## src/rtl/jk_bank_ctrl.sv

```systemverilog
// jk_bank_ctrl: command-driven sequencer for a bank of JK flip-flop cells.
// One command is accepted at a time over a valid/ready handshake.
// Each command becomes per-cell j/k vectors, applied for one or more cycles.
module jk_bank_ctrl #(
  parameter int WIDTH = 8,
  parameter int CNT_W = 4
) (
  input  logic             clk,
  input  logic             reset_n,
  input  logic             cmd_valid,
  output logic             cmd_ready,
  input  logic [2:0]       cmd_op,
  input  logic [WIDTH-1:0] cmd_mask,
  input  logic [WIDTH-1:0] cmd_data,
  input  logic [CNT_W-1:0] cmd_cnt,
  output logic [WIDTH-1:0] q,
  output logic [WIDTH-1:0] qbar,
  output logic [WIDTH-1:0] j_vec,
  output logic [WIDTH-1:0] k_vec,
  output logic             busy,
  output logic             done,
  output logic             ovf
);

  typedef enum logic [1:0] {
    IDLE = 2'd0,
    EXEC = 2'd1,
    DONE = 2'd2
  } state_t;

  localparam logic [2:0] OP_HOLD   = 3'b000;
  localparam logic [2:0] OP_CLEAR  = 3'b001;
  localparam logic [2:0] OP_SET    = 3'b010;
  localparam logic [2:0] OP_TOGGLE = 3'b011;
  localparam logic [2:0] OP_LOAD   = 3'b100;
  localparam logic [2:0] OP_INCR   = 3'b101;
  localparam logic [2:0] OP_DECR   = 3'b110;
  localparam logic [2:0] OP_ROTL   = 3'b111;

  state_t           r_state;
  state_t           w_nextState;
  logic [2:0]       r_op;
  logic [WIDTH-1:0] r_mask;
  logic [WIDTH-1:0] r_data;
  logic [CNT_W-1:0] r_cnt;
  logic [WIDTH-1:0] r_q;
  logic             r_wrap;

  logic             w_accept;
  logic             w_multiStep;
  logic             w_wrapStep;
  logic [WIDTH-1:0] w_j;
  logic [WIDTH-1:0] w_k;
  logic [WIDTH-1:0] w_incT;
  logic [WIDTH-1:0] w_decT;
  logic [WIDTH-1:0] w_rot;

  assign w_accept    = cmd_valid && cmd_ready;
  assign w_multiStep = cmd_op[2] && (cmd_op[1] || cmd_op[0]);

  // State register: reset always returns the sequencer to IDLE, aborting any command.
  always_ff @(posedge clk) begin
    if (!reset_n) begin
      r_state <= IDLE;
    end else begin
      r_state <= w_nextState;
    end
  end

  // Next-state logic: accept in IDLE, stay in EXEC until the last step, DONE lasts one cycle.
  always_comb begin
    w_nextState = r_state;
    case (r_state)
      IDLE:    if (w_accept) w_nextState = EXEC;
      EXEC:    if (r_cnt == '0) w_nextState = DONE;
      DONE:    w_nextState = IDLE;
      default: w_nextState = IDLE;
    endcase
  end

  // Handshake and status outputs; ready is forced low while reset is held.
  always_comb begin
    cmd_ready = reset_n && (r_state == IDLE);
    busy      = (r_state != IDLE);
    done      = (r_state == DONE);
    ovf       = (r_state == DONE) && r_wrap;
  end

  // Toggle vectors for counting and the rotated image; carry chains avoid variable slices.
  always_comb begin
    logic incCarry;
    logic decBorrow;
    incCarry  = 1'b1;
    decBorrow = 1'b1;
    w_incT    = '0;
    w_decT    = '0;
    for (int i = 0; i < WIDTH; i++) begin
      w_incT[i] = incCarry;
      w_decT[i] = decBorrow;
      incCarry  = incCarry & r_q[i];
      decBorrow = decBorrow & ~r_q[i];
    end
    w_rot = {r_q[WIDTH-2:0], r_q[WIDTH-1]};
  end

  // Per-cell j/k drive from the captured command; everything is zero outside EXEC.
  always_comb begin
    w_j        = '0;
    w_k        = '0;
    w_wrapStep = 1'b0;
    if (r_state == EXEC) begin
      case (r_op)
        OP_HOLD: begin
          w_j = '0;
          w_k = '0;
        end
        OP_CLEAR: begin
          w_k = r_mask;
        end
        OP_SET: begin
          w_j = r_mask;
        end
        OP_TOGGLE: begin
          w_j = r_mask;
          w_k = r_mask;
        end
        OP_LOAD: begin
          w_j = r_mask & r_data;
          w_k = r_mask & ~r_data;
        end
        OP_INCR: begin
          w_j        = w_incT;
          w_k        = w_incT;
          w_wrapStep = &r_q;
        end
        OP_DECR: begin
          w_j        = w_decT;
          w_k        = w_decT;
          w_wrapStep = ~|r_q;
        end
        OP_ROTL: begin
          w_j = w_rot;
          w_k = ~w_rot;
        end
        default: begin
          w_j = '0;
          w_k = '0;
        end
      endcase
    end
  end

  // Datapath: capture the command on accept, then apply the JK equation once per EXEC cycle.
  always_ff @(posedge clk) begin
    if (!reset_n) begin
      r_q    <= '0;
      r_cnt  <= '0;
      r_wrap <= 1'b0;
      r_op   <= OP_HOLD;
      r_mask <= '0;
      r_data <= '0;
    end else if (w_accept) begin
      r_op   <= cmd_op;
      r_mask <= cmd_mask;
      r_data <= cmd_data;
      r_cnt  <= w_multiStep ? cmd_cnt : '0;
      r_wrap <= 1'b0;
    end else if (r_state == EXEC) begin
      r_q <= (w_j & ~r_q) | (~w_k & r_q);
      if (w_wrapStep) begin
        r_wrap <= 1'b1;
      end
      if (r_cnt != '0) begin
        r_cnt <= r_cnt - CNT_W'(1);
      end
    end
  end

  assign q     = r_q;
  assign qbar  = ~r_q;
  assign j_vec = w_j;
  assign k_vec = w_k;

endmodule
```

## config.mk

```make
export PLATFORM = asap7
export DESIGN_NAME = jk_bank_ctrl
export DESIGN_NICKNAME = d
export VERILOG_FILES = /design/src/rtl/jk_bank_ctrl.sv
export SDC_FILE = /design/constraint.sdc
export NUM_CORES = 1
export LEC_CHECK = 0
export BUFFER_PORTS_ARGS = -buffer_cell BUFx2_ASAP7_75t_R
export CAP_MARGIN = 20
export CORE_MARGIN = 1.2
export CORE_UTILIZATION = 50
export CORNER = BC
export DETAILED_ROUTE_END_ITERATION = 8
export GPL_TIMING_DRIVEN = 0
export MAX_ROUTING_LAYER = M5
export PLACE_DENSITY_LB_ADDON = 0.25
export SYNTH_ARGS = -nofsm -noshare
export SYNTH_HDL_FRONTEND = slang
export SYNTH_SLANG_ARGS = --single-unit
```

## constraint.sdc

```tcl
# times in ps, capacitances in fF
create_clock -name clk -period 210 [get_ports clk]
set_input_delay 21 -clock clk [delete_from_list [all_inputs] [get_ports clk]]
set_output_delay 21 -clock clk [all_outputs]
set_load 1 [all_outputs]
```

==> flow_summary.toml <==
[layout]
insertedDiodeCount = 0
drive_above_1_share_pct = 48.6
syn_to_final_growth_pct = 36.1
post-route-util_pct = 71.8
num-nets-final = 426

[die]
core_area_um2 = 63.4
die_w_um = 10.6
die_area_um2 = 112
rows = 29
ios = 62
start_util_pct = 52.8
fp.dieH_um = 10.6

[pwr]
sw_frac_of_total_pct = 30.0
ir_drop_mv = 2.75
p_sw_mw = 0.181
internal_power_mw = 0.422
clockPowerShare_pct = 28.1
pwr-share-seq_pct = 44.8
combPwrFrac_pct = 27.1
p_leak_nw = 33.6
power_density_nw_per_um2 = 13200

[global_routing]
grt_max_degree = 11
grt_pass1_vias = 2988
overflow = 0
grt_first_pass_wirelength_um = 1420
track_usage_pct = 13.0

[timing]
max_slew.worst_pin.slew_ps = 54.9
worst_slack_ps = -32.0
fmax_ghz = 4.13
rsz0062_at_grt = "true"
finalCritPeriodShare_pct = 115
clock_skew_ps = 3.81
relSlewSlack_pct = 82.9
min_period_ps = 242
setup_viol = 16
hold_viol = 0
slew_viol_final = 0

[routing]
routed_wl_um = 915
drt-vias-per-instance = 7.17
wl_per_cell_um = 1.99
first_pass_iters = 4
num_vias = 3291
drc = 0
ant_nets = 0
drt_iter0_drc = 118

[logic_synthesis]
synth_top_flop_cell = "DFFHQNx1"
synth_comb_area_leader = "simple AND/OR/NAND/NOR gates"
syn-num-nets = 316
synth_compound_area_share_pct = 27.9
yosysWarnings = 1
post-synth-top-area-fraction_pct = 29.6
yosys.area_share.adder_pct = 0
syn_area_per_cell_um2 = 0.115
async_flop_share_pct = 0
ys_seq_area_share_pct = 29.6
synth_top_area_cell = "DFFHQNx1"
ys_ff_latch = 34
synthSimpleGateAreaFrac_pct = 31.2
synthTopCellsByCount = "AND3x1 (34), DFFHQNx1 (34), INVx1 (33)"
synthTopCellsByArea = "DFFHQNx1 (30%), AND3x1 (8.9%), AO21x1 (8.4%)"
syn-instance-count = 290
netlist_area_um2 = 33.5
synth-xor-area-share_pct = 1.44
yosysUniqueCellTypes = 33

[critical_path]
cp_max_fo = 10
end_kind = "output pin"
crit_path_start_kind = "flip-flop"
cp.required_ps = 189
critical_path_class = "reg -> out"
crit_arrival_ps = 221

[status]
violations = "negative setup slack"
status = "finished with violations"

[clock_tree]
htreeDepth = 2
cts_made_buffers = 5
cts_root_buf = "BUFx2"
clock_latency_ps = 39
clock-sinks = 34
cts_tree = "built"
cts_max_path_buffers = 2
path_clk_slew_ps = 25

[placed_design]
dp_slack_ps = -16.0
gp_congestion = 0.656
hpwlAfterDp_um = 648
numPortBuffers = 61

[flow_run]
max-cap-violations = 0

[hold_path]
hold_path_class = "in -> reg"
-- power by group through the flow --
stage	Sequential [mW]	Combinational [mW]	Clock [mW]
2_1_floorplan	0.278	0.101	0
4_1_cts	0.270	0.160	0.169
3_5_place_dp	0.280	0.128	0
5_1_grt	0.271	0.168	0.178
6_report	0.270	0.163	0.169
3_3_place_gp	0.280	0.127	0
-- placed cells by master (no fill, tap or decap), types with 3 or more instances in the layout --
cell      instances
AO32x1            9
OR5x1             3
BUFx6f           10
AND4x1            4
BUFx2            82
OR4x1            15
AOI21x1           4
OA211x2           7
INVx1            29
AO21x1           31
NAND3x1           5
BUFx4f            3
BUFx3            35
OAI21x1           9
INVx2             4
AND2x2           18
AND3x1           33
AND2x4            3
AO22x1            3
NOR2x1            5
DFFHQNx1         33
NAND2x1           8
OR3x1             8
OA21x2           15
-- state kept, by name, summed over array words and instances (netlist names) --
register,cells
q,8
r_cnt,4
r_data,8
r_mask,8
r_op,3
r_state,2
r_wrap,1
-- layout make-up --
class,instances,area (µm²)
Multi-Input combinational cell,200,21.0
Fill cell,326,17.9
Sequential cell,34,9.93
Timing Repair Buffer,103,8.38
Buffer,21,2.17
Tap cell,58,1.69
Inverter,35,1.65
Clock buffer,8,0.787
-- routing by layer --
layer | track usage [%] | up-vias | routed length (µm)
M7 | - | - | 0
M6 | - | 0 | 0
M5 | 3.95 | 0 | 46
M4 | 2.54 | 49 | 97
M3 | 20.4 | 271 | 448
M2 | 21.4 | 1716 | 323
M1 | - | 1255 | -
-- repair_timing --
action | 4_1_cts | 5_1_grt
pin swaps | 15 | 8
hold buffers | 19 | 0
endpoints found under the hold margin | 19 | 0
cloned | 1 | 0
setup buffers | 20 | 2
setup endpoints to repair | 17 | 16
gates resized for setup | 50 | 1
-- critical path: stages (launching register included) --
cell	delay, ps
DFFHQNx2	51
INVx2	18
OR5x1	49
OA33x2	36
OAI21x1	9
BUFx3	15
-- final timing paths --
check             startpoint  endpoint  slack [ps]  depth (start not counted)
hold reg to reg       r_wrap    r_wrap          53                          2
setup / recovery     r_op[0]  j_vec[7]         -32                          5
setup reg to reg     r_op[0]      q[7]           6                          5
hold / removal    cmd_cnt[2]  r_cnt[2]           4                          3
-- logic make-up after synthesis --
kind of cell,Yosys count
xor+xnor,3
simple gates,110
buf+inv,56
compound gates,87
flops,34
-- through the flow --
| stage | TNS, ps | cell area (µm²) | cells | total power [mW] | hold WS, ps |
|---|---|---|---|---|---|
| after global placement | -27.0 | 39.6 | 409 | 0.407 | 36.4 |
| after global routing | -433 | 45.6 | 459 | 0.617 | 1.39 |
| after CTS | -295 | 45.3 | 457 | 0.599 | 3.69 |
| after detailed placement | -29.4 | 39.6 | 409 | 0.408 | 36.5 |
| final | -329 | 45.6 | 459 | 0.603 | 3.52 |
| after floorplan | 0 | 33.5 | 290 | 0.379 | 24.6 |
(Power assumes the default switching activity.)
